--- config.mk ---
export PLATFORM = ihp-sg13g2
export DESIGN_NAME = packet_forwarder
export DESIGN_NICKNAME = d
export VERILOG_FILES = /design/src/rtl/packet_forwarder.sv
export SDC_FILE = /design/constraint.sdc
export NUM_CORES = 1
export LEC_CHECK = 0
export BUFFER_PORTS_ARGS = -buffer_cell sg13g2_buf_2
export CAP_MARGIN = 10
export CORE_UTILIZATION = 55
export DETAILED_ROUTE_END_ITERATION = 10
export HOLD_SLACK_MARGIN = 0.08
export PLACE_DENSITY = 0.83
export REMOVE_ABC_BUFFERS = 1
export SYNTH_ARGS = -nofsm -noshare
export SYNTH_HDL_FRONTEND = slang
export SYNTH_SLANG_ARGS = --single-unit
--- constraint.sdc ---
create_clock -name clk -period 2.9 [get_ports clk]
set_clock_uncertainty 0.2 [all_clocks]
set_input_delay 0.725 -clock clk [delete_from_list [all_inputs] [get_ports clk]]
set_output_delay 0.725 -clock clk [all_outputs]
set_load 0.02 [all_outputs]
--- src/rtl/packet_forwarder.sv ---
// Packet RAM read-out: streams a stored packet over valid/ready with a 2-entry skid buffer.
// Optional PKT_FWD_TKEEP_EN: byte-granular length input and a per-beat tkeep output.
module packet_forwarder #(
    parameter int ADDR_WIDTH = 10,
    parameter int DATA_WIDTH = 32
) (
    input  logic                      clk,
    input  logic                      rst_n,
    input  logic                      start,
    input  logic [ADDR_WIDTH-1:0]     start_addr,
`ifdef PKT_FWD_TKEEP_EN
    input  logic [ADDR_WIDTH+2:0]     len_bytes,
`else
    input  logic [ADDR_WIDTH:0]       len_words,
`endif
    output logic                      busy,
    output logic                      done,
    output logic [ADDR_WIDTH-1:0]     ram_addr,
    output logic                      ram_rd_en,
    input  logic [2*DATA_WIDTH-1:0]   ram_do,
    output logic [DATA_WIDTH-1:0]     tdata,
    output logic                      tvalid,
    input  logic                      tready,
`ifdef PKT_FWD_TKEEP_EN
    output logic [DATA_WIDTH/8-1:0]   tkeep,
`endif
    output logic                      tlast
);
    localparam int BPW = DATA_WIDTH / 8;

    typedef enum logic [1:0] {IDLE, STREAM, FINISH} state_t;

    state_t                     state;
    logic [ADDR_WIDTH-1:0]      rd_ptr;
    logic [ADDR_WIDTH:0]        issue_left;
    logic                       inflight;
    logic                       inflight_last;
    logic [1:0][DATA_WIDTH-1:0] buf_data;
    logic [1:0]                 buf_last;
    logic                       head;
    logic                       tail;
    logic [1:0]                 occ;
    logic [2:0]                 committed;
    logic                       pop;
    logic                       issue;
    logic [ADDR_WIDTH:0]        req_words;
    logic                       unused_lo;

    // The lower RAM word belongs to the neighbouring address and is never needed here.
    assign unused_lo = ^ram_do[DATA_WIDTH-1:0];

`ifdef PKT_FWD_TKEEP_EN
    localparam int BSH = $clog2(BPW);

    logic [ADDR_WIDTH+3:0] bytes_rnd;
    logic [BPW-1:0]        len_keep;
    logic [BPW-1:0]        last_keep;
    logic [1:0][BPW-1:0]   buf_keep;
    logic                  unused_rnd;

    assign bytes_rnd  = {1'b0, len_bytes} + (ADDR_WIDTH+4)'(BPW-1);
    assign req_words  = bytes_rnd[ADDR_WIDTH+BSH:BSH];
    assign unused_rnd = ^{bytes_rnd[ADDR_WIDTH+3:ADDR_WIDTH+BSH+1], bytes_rnd[BSH-1:0]};
    // Big-endian bytes: a partial final word keeps its leading (MSB) bytes.
    assign len_keep   = (len_bytes[BSH-1:0] == '0) ? {BPW{1'b1}}
                                                   : ~({BPW{1'b1}} >> len_bytes[BSH-1:0]);
    assign tkeep      = buf_keep[head];
`else
    assign req_words  = len_words;
`endif

    // Issue only when the word would still fit after everything already owed to the buffer.
    assign pop       = tvalid & tready;
    assign committed = 3'(occ) + 3'(inflight) - 3'(pop);
    assign issue     = (state == STREAM) && (issue_left != '0) && (committed < 3'd2);
    assign ram_rd_en = issue;
    assign ram_addr  = rd_ptr;
    assign tvalid    = (occ != 2'd0);
    assign tdata     = buf_data[head];
    assign tlast     = tvalid & buf_last[head];

    always_ff @(posedge clk) begin
        if (!rst_n) begin
            state         <= IDLE;
            busy          <= 1'b0;
            done          <= 1'b0;
            rd_ptr        <= '0;
            issue_left    <= '0;
            inflight      <= 1'b0;
            inflight_last <= 1'b0;
            buf_data      <= '0;
            buf_last      <= '0;
            head          <= 1'b0;
            tail          <= 1'b0;
            occ           <= 2'd0;
`ifdef PKT_FWD_TKEEP_EN
            last_keep     <= '0;
            buf_keep      <= '0;
`endif
        end else begin
            inflight      <= issue;
            inflight_last <= issue && (issue_left == (ADDR_WIDTH+1)'(1));
            if (issue) begin
                rd_ptr     <= rd_ptr + ADDR_WIDTH'(1);
                issue_left <= issue_left - (ADDR_WIDTH+1)'(1);
            end
            if (inflight) begin
                buf_data[tail] <= ram_do[2*DATA_WIDTH-1:DATA_WIDTH];
                buf_last[tail] <= inflight_last;
`ifdef PKT_FWD_TKEEP_EN
                buf_keep[tail] <= inflight_last ? last_keep : {BPW{1'b1}};
`endif
                tail <= ~tail;
            end
            if (pop)
                head <= ~head;
            occ <= occ + 2'(inflight) - 2'(pop);

            case (state)
                IDLE: begin
                    if (start) begin
                        if (req_words != '0) begin
                            rd_ptr     <= start_addr;
                            issue_left <= req_words;
                            busy       <= 1'b1;
                            state      <= STREAM;
                        end else begin
                            done  <= 1'b1;
                            state <= FINISH;
                        end
`ifdef PKT_FWD_TKEEP_EN
                        last_keep <= len_keep;
`endif
                    end
                end
                STREAM: begin
                    if (pop && tlast) begin
                        busy  <= 1'b0;
                        done  <= 1'b1;
                        state <= FINISH;
                    end
                end
                FINISH: begin
                    done  <= 1'b0;
                    state <= IDLE;
                end
                default: state <= IDLE;
            endcase
        end
    end
endmodule
# == After elaboration in Yosys (flattened, before gate mapping) ==
# Index checks and enable logic that the tools add are counted.
# word_totals
in_bits,89
mem_count,0
latch_bits,0
ff_bits,97
out_inout_bits,47
romBits,0
ramBits,0
# op_classes
eq_ne,7
div_mod_pow,0
add_sub_neg,6
n_shift,0
mul,0
magnitude_cmp,4
n_reduce_logical,14
bitwise,4
mux,30
# op_table
operator,count
$mux 32,3
$bwmux 64,1
$mux 11,4
$mux 10,4
$demux 32 s1,1
$reduce_bool 11->1,2
$eq 11x1->1 const B,1
$sub 11x1->11 const B,1
$add 10x1->10 const B,1
$mux 1,9
$reduce_and 4->1,2
$mux 2,3
$ne 2x2->1 const B,3
$logic_and 1x1->1,5
$lt 1x2->1 const B,2
$pmux 2 s2,1
$reduce_bool 2->1,2
$add 2x1->3,1
$lt 3x2->1 const B,1
$pmux 1 s3,1
$reduce_bool 3->1,1
$sub 3x1->3,1
$add 2x1->2,1
$and 1x1->1,2
other kinds (11),12

# == Depth between registers and ports, before layout ==
# Gate-level depths: netlist (run 1).
# logic_depth
word_depth,9
ltp_mapped,8

# == Worst setup path before layout (run 1) ==
# Ideal clock, no wire load.
# synth_timing
path_type,input -> output
from,in tready
to,out ram_rd_en
required_ns,1.975
arrival_time_ns,1.302
path_stages,4
path_slack_ns,0.673
path_cell_list,nand2b_1 a21o_1 a221oi_1 buf_8
# synth_via
elab_chain_len,4
# synth_lines
element,line,text
from (decl),23,"input logic tready,"
$and 1x1->1,73,assign pop = tvalid & tready;
$sub 3x1->3,74,assign committed = 3'(occ) + 3'(inflight) - 3'(pop);
$lt 3x2->1,75,assign issue = (state == STREAM) && (issue_left != '0) && (committed < 3'd2);
$logic_and 1x1->1,75,
to (decl),19,"output logic ram_rd_en,"
# No other way between the ends.

# == Worst setup path in the final report (run 1) ==
# Same ends and word-level chain as after synthesis.

==> run summary, run 1 <==
CLOCK NETWORK
--------------------------------------------------------------------------------------
Clock Path Buffers                                                                   2
Later-pin clock latency in the skew report                                     0.33 ns
Clock-pin transition on the worst setup and hold timing paths                  0.04 ns
Number of H-tree levels                                                              4
Post-CTS Resized                                                                     0
Number of buffers added by the clock tree synthesis step                            17
Number of sinks on the clock net                                                    97
Clock root buffer master                                                         buf_4
Clock tree from TritonCTS                                                         done
Hold bufs inserted after CTS                                                         0
Post-CTS Repair Setup Buffers                                                        0

PWR
--------------------------------------------------------------------------------------
Proportion of power drawn by combinational gates                                 10.6%
Sequential share of power                                                        63.8%
Net switching fraction of the power                                              18.1%
Static leakage                                                                  357 nW
Clk network pwr share                                                            25.7%
Largest vdd supply drop                                                        3.84 mV
Internal                                                                       2.46 mW
Post-layout power                                                              3.01 mW
Pwr dens                                                                    273 mW/mm²
Net switching power                                                             544 µW

ROUTE
--------------------------------------------------------------------------------------
Number of DRC violations after detailed-routing iteration 0                        233
Post-detailed-route wirelength per cell                                        22.8 µm
Remaining number of nets flagged by the antenna check after routing                  0
Routed WL                                                                    16,500 µm
Vias per inst                                                                     5.41
Count of unresolved DRC violations after routing                                     0
Number of vias in the routed layout                                              3,909
Metal2 routed wirelength after detailed routing                                9150 µm
Metal3 WL                                                                      7040 µm
Total iterations of the first detailed-routing run                                   6
Routed wire length on Metal4                                                    274 µm

GLOBAL ROUTE
--------------------------------------------------------------------------------------
Overall fraction of global-route tracks in use                                   8.58%
Pin count of the biggest net entering global routing                                17
Global-route congestion overflow total                                               0
Antenna violations before repair                                                     0
Number of global-route vias before repair                                        4,190
Wire length of the first global-routing pass                                 26,500 µm

PLACE
--------------------------------------------------------------------------------------
Count of input and output buffers                                                  103
Detailed placement HPWL                                                      13,100 µm
Weighted congestion reported at the end of routability-driven placement          0.525

STA
--------------------------------------------------------------------------------------
Final count of pins violating max slew                                               0
Final setup violation count                                                          0
Worst-Margin Slew                                                             0.374 ns
Rel. slew slack                                                                  85.1%
Final hold violation count                                                           0
Setup_tns                                                                         0 ns
Maximum clock frequency                                                        405 MHz
Setup repair after global routing missed its margin                                 no
Final critical path time including I/O delays and setup                        2.47 ns
Number of max-fanout violations in the final report                                  1
Final period utilization                                                         85.1%

YOSYS
--------------------------------------------------------------------------------------
Cell type with the highest aggregate area in the netlist                      dfrbpq_1
Dominant synthesized flop cell                                                dfrbpq_1
Top post-synthesis cells by area                                          dfrbpq_1 (53%), mux2_1 (14%), a21oi_1 (5.0%)
Sequential fraction of the synthesis area                                        53.3%
Post-synthesis cell area                                                   0.00891 mm²
Number of synthesis warnings                                                         1
Synth cell types                                                                    30
Synth Instances                                                                    488
Fraction of post-synthesis cell area in the top cell type by area                53.3%
Synthesized area per cell                                                     18.3 µm²
Register bit total from synthesis                                                   97

JOB
--------------------------------------------------------------------------------------
Max-capacitance violation count                                                      0

WORST HOLD PATH
--------------------------------------------------------------------------------------
Hold/Removal Path Class                                                   flop to flop

FLOORPLANNING
--------------------------------------------------------------------------------------
Initial standard-cell utilization of the core                                    56.4%
Core Area                                                                   0.0158 mm²
Top-Level Pins                                                                     136
Chip Height                                                                     162 µm
Std-Cell Rows                                                                       33
Chip width                                                                      162 µm
Total Die Area                                                              0.0263 mm²
Number of well-tap cells placed                                                      0

OUTCOME
--------------------------------------------------------------------------------------
Violations in the final reports                                           max-fanout violations
Outcome                                                                   finished, violations left

WORST SETUP PATH
--------------------------------------------------------------------------------------
Largest fanout of any net on the critical path                                       5
Data arrival, critical path                                                    1.54 ns
Setup CP Type                                                             input port to output pin
Startpoint type of the worst setup path                                     input port
Sort of element at the end of the critical path                             output pin
Worst EP required                                                              1.98 ns

CELLS AND AREA
--------------------------------------------------------------------------------------
Most common cell after layout, fill and taps aside                               buf_2
Leading cell types in the layout, fill and taps excluded                  buf_2 (103), dfrbpq_1 (97), tiehi (97)
Post-layout net count                                                              798
Area growth from synthesis to layout                                             23.5%
Number of antenna diodes                                                             0
Fraction of final layout cells with drive strength greater than 1                16.9%

[power by group through the flow]
stage	registers (mW)	logic (mW)	clock network [mW]
after detailed placement	1.94	0.314	0
final	1.92	0.317	0.772
after global placement	1.94	0.308	0
after global routing	1.92	0.350	0.841
after floorplan	1.95	0.186	0
after CTS	1.92	0.316	0.789
[cell type report]
cell class	count	area, µm²
fill	759	4800
tie	97	704
timing repair buffer	146	1250
inverter	6	32.7
clock inverter	15	81.6
multi-input combinational	344	3800
clock buffer	17	392
sequential	97	4750
[metrics by stage]
| stage | utilization (%) | area [µm²] | instances | worst slack, ns | hold slack [ns] |
|---|---|---|---|---|---|
| 2_1_floorplan | - | 9290 | 544 | 0.476 | 0.0771 |
| 3_3_place_gp | 66.6 | 10500 | 690 | 0.423 | 0.0818 |
| 3_5_place_dp | 66.6 | 10500 | 690 | 0.423 | 0.0904 |
| 4_1_cts | 69.6 | 11000 | 722 | 0.424 | 0.101 |
| 5_1_grt | 69.6 | 11000 | 722 | 0.345 | 0.120 |
| 6_report | 69.6 | 11000 | 722 | 0.433 | 0.0977 |
[routing by layer]
| layer | up-vias | share of wire (%) | global-route usage, % |
|---|---|---|---|
| Metal4 | 0 | 1.7 | 0 |
| Metal3 | 59 | 43 | 12.9 |
| Metal5 | - | 0 | 0 |
| Metal1 | 2120 | - | - |
| Metal2 | 1730 | 56 | 22.5 |
[synth_stat cells, types with 2 or more instances]
cell / count
nand4_1: 4
nor3_1: 7
buf_1: 37
nand2_1: 53
mux2_1: 67
or3_1: 3
nor2b_1: 5
nor2_1: 8
a21o_1: 6
nand3_1: 38
xor2_1: 9
and2_1: 40
inv_1: 6
a221oi_1: 4
nor4_1: 4
nand2b_1: 8
buf_8: 2
dfrbpq_1: 97
o21ai_1: 25
and3_1: 2
xnor2_1: 6
a21oi_1: 49
[state kept, by name, indices dropped and copies added (netlist names)]
register       flops
inflight_last      1
ram_addr          10
head               1
buf_last           2
tail               1
state              2
busy               1
occ                2
buf_data          64
issue_left        11
done               1
inflight           1
[worst paths after layout]
path	from	end	slack (ns)	cells past startpoint
setup / recovery	tready	ram_rd_en	0.43	5
hold / removal	inflight_last	buf_last[1]	0.1	2
setup reg to reg	inflight	ram_addr[3]	1.13	7
hold reg to reg	inflight_last	buf_last[1]	0.1	2
[worst max-delay path, cell delays in order]
cell	delay [ns]
buf_2	0.08
nand2b_1	0.06
a21o_1	0.13
a221oi_1	0.35
buf_2	0.20
[logic make-up (layout without fill, tap and decap cells)]
family / after synthesis / in the layout / share of synthesized area [%]
compound gates: 86 / 86 / 9.32
simple gates: 176 / 176 / 17.2
mux: 67 / 67 / 13.6
other cells: 1 / 97 / 0.0814
flops: 97 / 97 / 53.3
xor+xnor: 15 / 15 / 2.44
buf+inv: 46 / 184 / 4.01
Power figures use the tool's default switching activity.
==> run 2, diff against run 1 <==
--- a/config.mk
+++ b/config.mk
@@ -7,10 +7,12 @@
 export LEC_CHECK = 0
 export BUFFER_PORTS_ARGS = -buffer_cell sg13g2_buf_2
 export CAP_MARGIN = 10
-export CORE_UTILIZATION = 55
+export CELL_PAD_IN_SITES_DETAIL_PLACEMENT = 0
+export CELL_PAD_IN_SITES_GLOBAL_PLACEMENT = 1
+export CORE_UTILIZATION = 46
 export DETAILED_ROUTE_END_ITERATION = 10
 export HOLD_SLACK_MARGIN = 0.08
-export PLACE_DENSITY = 0.83
+export PLACE_DENSITY_LB_ADDON = 0.1
 export REMOVE_ABC_BUFFERS = 1
 export SYNTH_ARGS = -nofsm -noshare
 export SYNTH_HDL_FRONTEND = slang
==> run summary, run 2 (synthesis gave the netlist of run 1 again) <==
CELLS AND AREA
--------------------------------------------------------------------------------------
Area growth from synthesis to layout                                             27.5%
Post-layout net count                                                              798
Number of antenna diodes                                                             0
Flip-flop count of the largest register, all copies and words added                 64
Leading cell types in the layout, fill and taps excluded                  buf_2 (105), dfrbpq_1 (97), tiehi (97)
Final cell area excluding filler cells                                      0.0114 mm²
Most common cell after layout, fill and taps aside                               buf_2
Biggest register                                                              buf_data
FILL cells                                                                       1,029
Fraction of final layout cells with drive strength greater than 1                17.2%

CLOCK NETWORK
--------------------------------------------------------------------------------------
Number of buffers added by the clock tree synthesis step                            17
Post-CTS Repair Setup Buffers                                                        0
Number of sinks on the clock net                                                    97
Clock-pin transition on the worst setup and hold timing paths                  0.03 ns
Number of H-tree levels                                                              4
Post-CTS Resized                                                                     0
Clock root buffer master                                                         buf_8
Clock tree from TritonCTS                                                         done
Later-pin clock latency in the skew report                                     0.30 ns
Clock Path Buffers                                                                   2
Hold bufs inserted after CTS                                                         0

PLACE
--------------------------------------------------------------------------------------
Count of input and output buffers                                                  103
Detailed placement HPWL                                                      13,400 µm
Post-place instance area                                                    0.0105 mm²
Weighted congestion reported at the end of routability-driven placement          0.511
Post-placement worst setup slack                                              0.539 ns

FLOORPLANNING
--------------------------------------------------------------------------------------
Number of well-tap cells placed                                                      0
Core Area                                                                   0.0189 mm²
Chip width                                                                      174 µm
Std-Cell Rows                                                                       36
Total Die Area                                                              0.0303 mm²
Top-Level Pins                                                                     136
Initial standard-cell utilization of the core                                    47.2%
Chip Height                                                                     174 µm

GLOBAL ROUTE
--------------------------------------------------------------------------------------
Antenna violations before repair                                                     0
Pin count of the biggest net entering global routing                                17
Wire length of the first global-routing pass                                 27,300 µm
Number of global-route vias before repair                                        4,188
Global-route congestion overflow total                                               0
Overall fraction of global-route tracks in use                                   7.84%

ROUTE
--------------------------------------------------------------------------------------
Vias per inst                                                                     5.29
Number of DRC violations after detailed-routing iteration 0                        148
Post-detailed-route wirelength per cell                                        23.6 µm
Number of vias in the routed layout                                              3,821
Total iterations of the first detailed-routing run                                   4
Remaining number of nets flagged by the antenna check after routing                  0
Count of unresolved DRC violations after routing                                     0
Routed WL                                                                    17,100 µm

STA
--------------------------------------------------------------------------------------
Final setup violation count                                                          0
Setup_tns                                                                         0 ns
Final count of pins violating max slew                                               0
Final critical path time including I/O delays and setup                        2.33 ns
Worst-Margin Slew                                                             0.303 ns
Final hold violation count                                                           0
Maximum clock frequency                                                        429 MHz
Setup repair after global routing missed its margin                                 no
PnR worst setup slack                                                         0.570 ns
Number of max-fanout violations in the final report                                  1
Final period utilization                                                         80.3%
Rel. slew slack                                                                  87.9%

WORST SETUP PATH
--------------------------------------------------------------------------------------
Largest fanout of any net on the critical path                                       5
Worst EP required                                                              1.98 ns
Startpoint type of the worst setup path                                     input port
Setup CP Type                                                             input port to output pin
Data arrival, critical path                                                    1.40 ns
Sort of element at the end of the critical path                             output pin

JOB
--------------------------------------------------------------------------------------
Max-capacitance violation count                                                      0

PWR
--------------------------------------------------------------------------------------
Largest vdd supply drop                                                        2.44 mV
Static leakage                                                                  527 nW
Pwr dens                                                                    308 mW/mm²

OUTCOME
--------------------------------------------------------------------------------------
Outcome                                                                   finished, violations left
Violations in the final reports                                           max-fanout violations

WORST HOLD PATH
--------------------------------------------------------------------------------------
Hold/Removal Path Class                                                   flop to flop

[run 2: cell types whose count changed in the layout (fill, tap and decap cells not counted)]
cell,change
buf_16,+16
buf_8,-15
buf_1,-2
buf_2,+2
buf_4,-1
[run 2: worst max-delay path, cell delays in order]
cell and delay [ns]:
buf_2 0.08, nand2b_1 0.06, a21o_1 0.14, a221oi_1 0.24, buf_2 0.16
[run 2: worst paths after layout]
path	start	to	slack [ns]	cells past startpoint
worst max-delay path	tready	ram_rd_en	0.57	5
worst min-delay path	inflight_last	buf_last[1]	0.09	2
worst max register to register	inflight	buf_data[15]	1.12	6
worst min register to register	inflight_last	buf_last[1]	0.09	2
[run 2: per-stage QoR]
stage               util [%]  cells  power (mW)  hold slack, ns
floorplan                  -    544        2.13          0.0771
global placement        55.8    690        2.25          0.0869
detailed placement      55.8    690        2.26          0.0903
CTS                     60.2    722        3.52          0.0986
global route            60.2    722        3.62           0.111
finish                  60.2    722        3.50          0.0914
[run 2: cell type report]
cell class	count	area, µm²	share of cell area, %
clock buffer	17	749	6.59
clock inverter	15	81.6	0.718
inverter	6	32.7	0.287
multi-input combinational	344	3800	33.4
sequential	97	4750	41.8
tie	97	704	6.19
timing repair buffer	146	1250	11.0
[run 2: power by group]
part           internal [mW]  switching [mW]
combinational          0.145           0.174
sequential              1.89          0.0295
clock                  0.841           0.417
[run 2: metal layers]
layer   GRT usage [%]  vias to the layer above  wire length (µm)
Metal1              -                     2116                 -
Metal2           20.4                     1667              9580
Metal3           12.0                       36              7300
Metal4              0                        2               156
Metal5              0                        -                21
==> run 3, diff against run 2 <==
--- a/config.mk
+++ b/config.mk
@@ -5,11 +5,12 @@
 export SDC_FILE = /design/constraint.sdc
 export NUM_CORES = 1
 export LEC_CHECK = 0
+export ABC_AREA = 1
 export BUFFER_PORTS_ARGS = -buffer_cell sg13g2_buf_2
 export CAP_MARGIN = 10
 export CELL_PAD_IN_SITES_DETAIL_PLACEMENT = 0
 export CELL_PAD_IN_SITES_GLOBAL_PLACEMENT = 1
-export CORE_UTILIZATION = 46
+export CORE_UTILIZATION = 42
 export DETAILED_ROUTE_END_ITERATION = 10
 export HOLD_SLACK_MARGIN = 0.08
 export PLACE_DENSITY_LB_ADDON = 0.1
==> constraint.sdc (replaced) <==
create_clock -name clk -period 2.2 [get_ports clk]
set_clock_uncertainty 0.2 [all_clocks]
set_input_delay 0.55 -clock clk [delete_from_list [all_inputs] [get_ports clk]]
set_output_delay 0.55 -clock clk [all_outputs]
set_load 0.02 [all_outputs]
==> run summary, run 3 <==
ROUTE
--------------------------------------------------------------------------------------
Count of unresolved DRC violations after routing                                     0
Number of vias in the routed layout                                              3,866
Remaining number of nets flagged by the antenna check after routing                  0
Routed WL                                                                    15,900 µm
Metal2 routed wirelength after detailed routing                                8830 µm
Vias per inst                                                                     5.11
Metal3 WL                                                                      6930 µm
Post-detailed-route wirelength per cell                                        21.0 µm
Routed wire length on Metal4                                                    143 µm
Total iterations of the first detailed-routing run                                   4
Number of DRC violations after detailed-routing iteration 0                        144

GLOBAL ROUTE
--------------------------------------------------------------------------------------
Global-route congestion overflow total                                               0
Number of global-route vias before repair                                        4,309
Wire length of the first global-routing pass                                 25,900 µm
Pin count of the biggest net entering global routing                                17
Overall fraction of global-route tracks in use                                   7.11%
Antenna violations before repair                                                     0

STA
--------------------------------------------------------------------------------------
Final count of pins violating max slew                                               0
Setup_tns                                                                         0 ns
Final critical path time including I/O delays and setup                        2.00 ns
Number of max-fanout violations in the final report                                  1
Rel. slew slack                                                                  91.6%
Final setup violation count                                                          0
Worst Hold Margin                                                             0.113 ns
Setup repair after global routing missed its margin                                 no
Maximum clock frequency                                                        500 MHz
Final period utilization                                                         91.0%
Worst-Margin Slew                                                             0.210 ns
Final hold violation count                                                           0

CLOCK NETWORK
--------------------------------------------------------------------------------------
Clock tree from TritonCTS                                                         done
Clock-pin transition on the worst setup and hold timing paths                  0.03 ns
Number of sinks on the clock net                                                    97
Number of H-tree levels                                                              4
Later-pin clock latency in the skew report                                     0.29 ns
Post-CTS Repair Setup Buffers                                                        0
Clock root buffer master                                                         buf_8
Clock Path Buffers                                                                   2
Number of buffers added by the clock tree synthesis step                            17

YOSYS
--------------------------------------------------------------------------------------
Cell type with the highest aggregate area in the netlist                      dfrbpq_1
Most common cell in the synthesized netlist                                   dfrbpq_1
Dominant synthesized flop cell                                                dfrbpq_1
Sequential fraction of the synthesis area                                        56.0%
Fraction of post-synthesis cell area in the top cell type by area                56.0%
Post-synthesis cell area                                                   0.00849 mm²
Top post-synthesis cells by area                                          dfrbpq_1 (56%), a21oi_1 (10%), o21ai_1 (9.4%)
Synthesized area per cell                                                     16.9 µm²
Number of synthesis warnings                                                         1
Synth cell types                                                                    26
Top cells by count, synth                                                 dfrbpq_1 (97), a21oi_1 (94), o21ai_1 (88)
Register bit total from synthesis                                                   97
Synth Instances                                                                    503

PWR
--------------------------------------------------------------------------------------
Pwr dens                                                                    422 mW/mm²
Net switching power                                                             854 µW
Proportion of power drawn by combinational gates                                  9.8%
Net switching fraction of the power                                              18.2%
Internal                                                                       3.84 mW
Largest vdd supply drop                                                        8.81 mV
Static leakage                                                                  601 nW
Clk network pwr share                                                            35.0%
Sequential share of power                                                        55.2%

FLOORPLANNING
--------------------------------------------------------------------------------------
Core Area                                                                   0.0198 mm²
Top-Level Pins                                                                     136
Number of well-tap cells placed                                                      0
Initial standard-cell utilization of the core                                    42.9%
Chip width                                                                      177 µm
Total Die Area                                                              0.0314 mm²
Chip Height                                                                     177 µm
Std-Cell Rows                                                                       37

CELLS AND AREA
--------------------------------------------------------------------------------------
Post-layout net count                                                              832
Area growth from synthesis to layout                                             31.1%
Fraction of final layout cells with drive strength greater than 1                18.1%
Most common cell after layout, fill and taps aside                               buf_2
Leading cell types in the layout, fill and taps excluded                  buf_2 (106), dfrbpq_1 (97), tiehi (97)
Flip-flop count of the largest register, all copies and words added                 64
Biggest register                                                              buf_data
Number of antenna diodes                                                             0

PLACE
--------------------------------------------------------------------------------------
Count of input and output buffers                                                  103
Weighted congestion reported at the end of routability-driven placement          0.515
Detailed placement HPWL                                                      12,600 µm

WORST SETUP PATH
--------------------------------------------------------------------------------------
Startpoint type of the worst setup path                                     input port
Setup CP Type                                                             input port to output pin
Largest fanout of any net on the critical path                                       4
Worst EP required                                                              1.45 ns
Slack of the worst reg-to-reg path                                             0.56 ns
Data arrival, critical path                                                    1.25 ns
Sort of element at the end of the critical path                             output pin
RR Startpoint                                                                   occ[0]
Worst Reg2Reg Path Length in Cells                                                  13
Terminus of the critical flop-to-flop path                                 ram_addr[9]

WORST HOLD PATH
--------------------------------------------------------------------------------------
End of the worst hold path                                                        busy
Hold Path Depth                                                                      2
HP Start                                                                          busy
Hold/Removal Path Class                                                   flop to flop

OUTCOME
--------------------------------------------------------------------------------------
Outcome                                                                   finished, violations left
Violations in the final reports                                           max-fanout violations

JOB
--------------------------------------------------------------------------------------
Max-capacitance violation count                                                      0

## run 3: how the worst max path moves through the flow
stage,end,slack (ns),startpoint,cells past startpoint
global placement,ram_addr[9],0.13,tready,12
global route,ram_rd_en,0.12,tready,7
detailed placement,ram_addr[9],0.11,tready,12
finish,ram_rd_en,0.20,tready,7
CTS,ram_rd_en,0.19,tready,7
floorplan,buf_data[0],0.02,inflight,2
## run 3: metal layers
| layer | vias to the layer above | share of wire, % | global-route usage (%) |
|---|---|---|---|
| Metal1 | 2172 | - | - |
| Metal2 | 1667 | 56 | 17.7 |
| Metal3 | 27 | 44 | 11.4 |
| Metal4 | 0 | 0.90 | 0 |
| Metal5 | - | 0 | 0 |
## run 3: what timing repair did
item                       4_1_cts  5_1_grt
resized for setup                0        0
hold endpoints to repair         1        0
hold buffers                     1        0
setup endpoints to repair        0        0
## run 3: final cells by class
class / instances / area, µm²
sequential: 97 / 4750
timing repair buffer: 156 / 1330
multi-input combinational: 318 / 3200
clock buffer: 17 / 749
fill: 1113 / 8680
inverter: 56 / 310
clock inverter: 15 / 81.6
tie: 97 / 704
## run 3: power by group through the flow
stage,registers (mW),logic [mW],clock network [mW]
5_1_grt,2.60,0.520,1.76
3_3_place_gp,2.61,0.457,0
4_1_cts,2.59,0.466,1.69
2_1_floorplan,2.62,0.268,0
6_report,2.59,0.462,1.64
3_5_place_dp,2.61,0.463,0
## run 3: through the flow
step                      total power, mW  instance area [µm²]  std cells  setup WS (ns)  utilization [%]
after floorplan                      2.88                 8960        568         0.0239                -
after global placement               3.07                10300        723          0.129             51.9
after detailed placement             3.08                10300        723          0.107             51.9
after CTS                            4.74                11100        756          0.190             56.2
after global routing                 4.88                11100        756          0.121             56.2
final                                4.70                11100        756          0.198             56.2
## run 3: worst max-delay path, cell delays in order
cell     delay (ns)
buf_2          0.07
nand3_1        0.13
nand2_2        0.07
nand2_2        0.09
nor2_2         0.08
buf_1          0.13
buf_2          0.13
## run 3: kinds of logic (layout without fill, tap and decap cells)
kind of cell / count (synthesis) / count (layout) / share of synthesized area [%]
other: 1 / 97 / 0.0855
AND/OR/NAND/NOR: 91 / 91 / 9.25
multiplexers: 32 / 32 / 6.84
AO/OA/AOI/OAI: 188 / 188 / 20.3
buffers and inverters: 87 / 244 / 6.30
flip-flops: 97 / 97 / 56.0
XOR/XNOR: 7 / 7 / 1.20
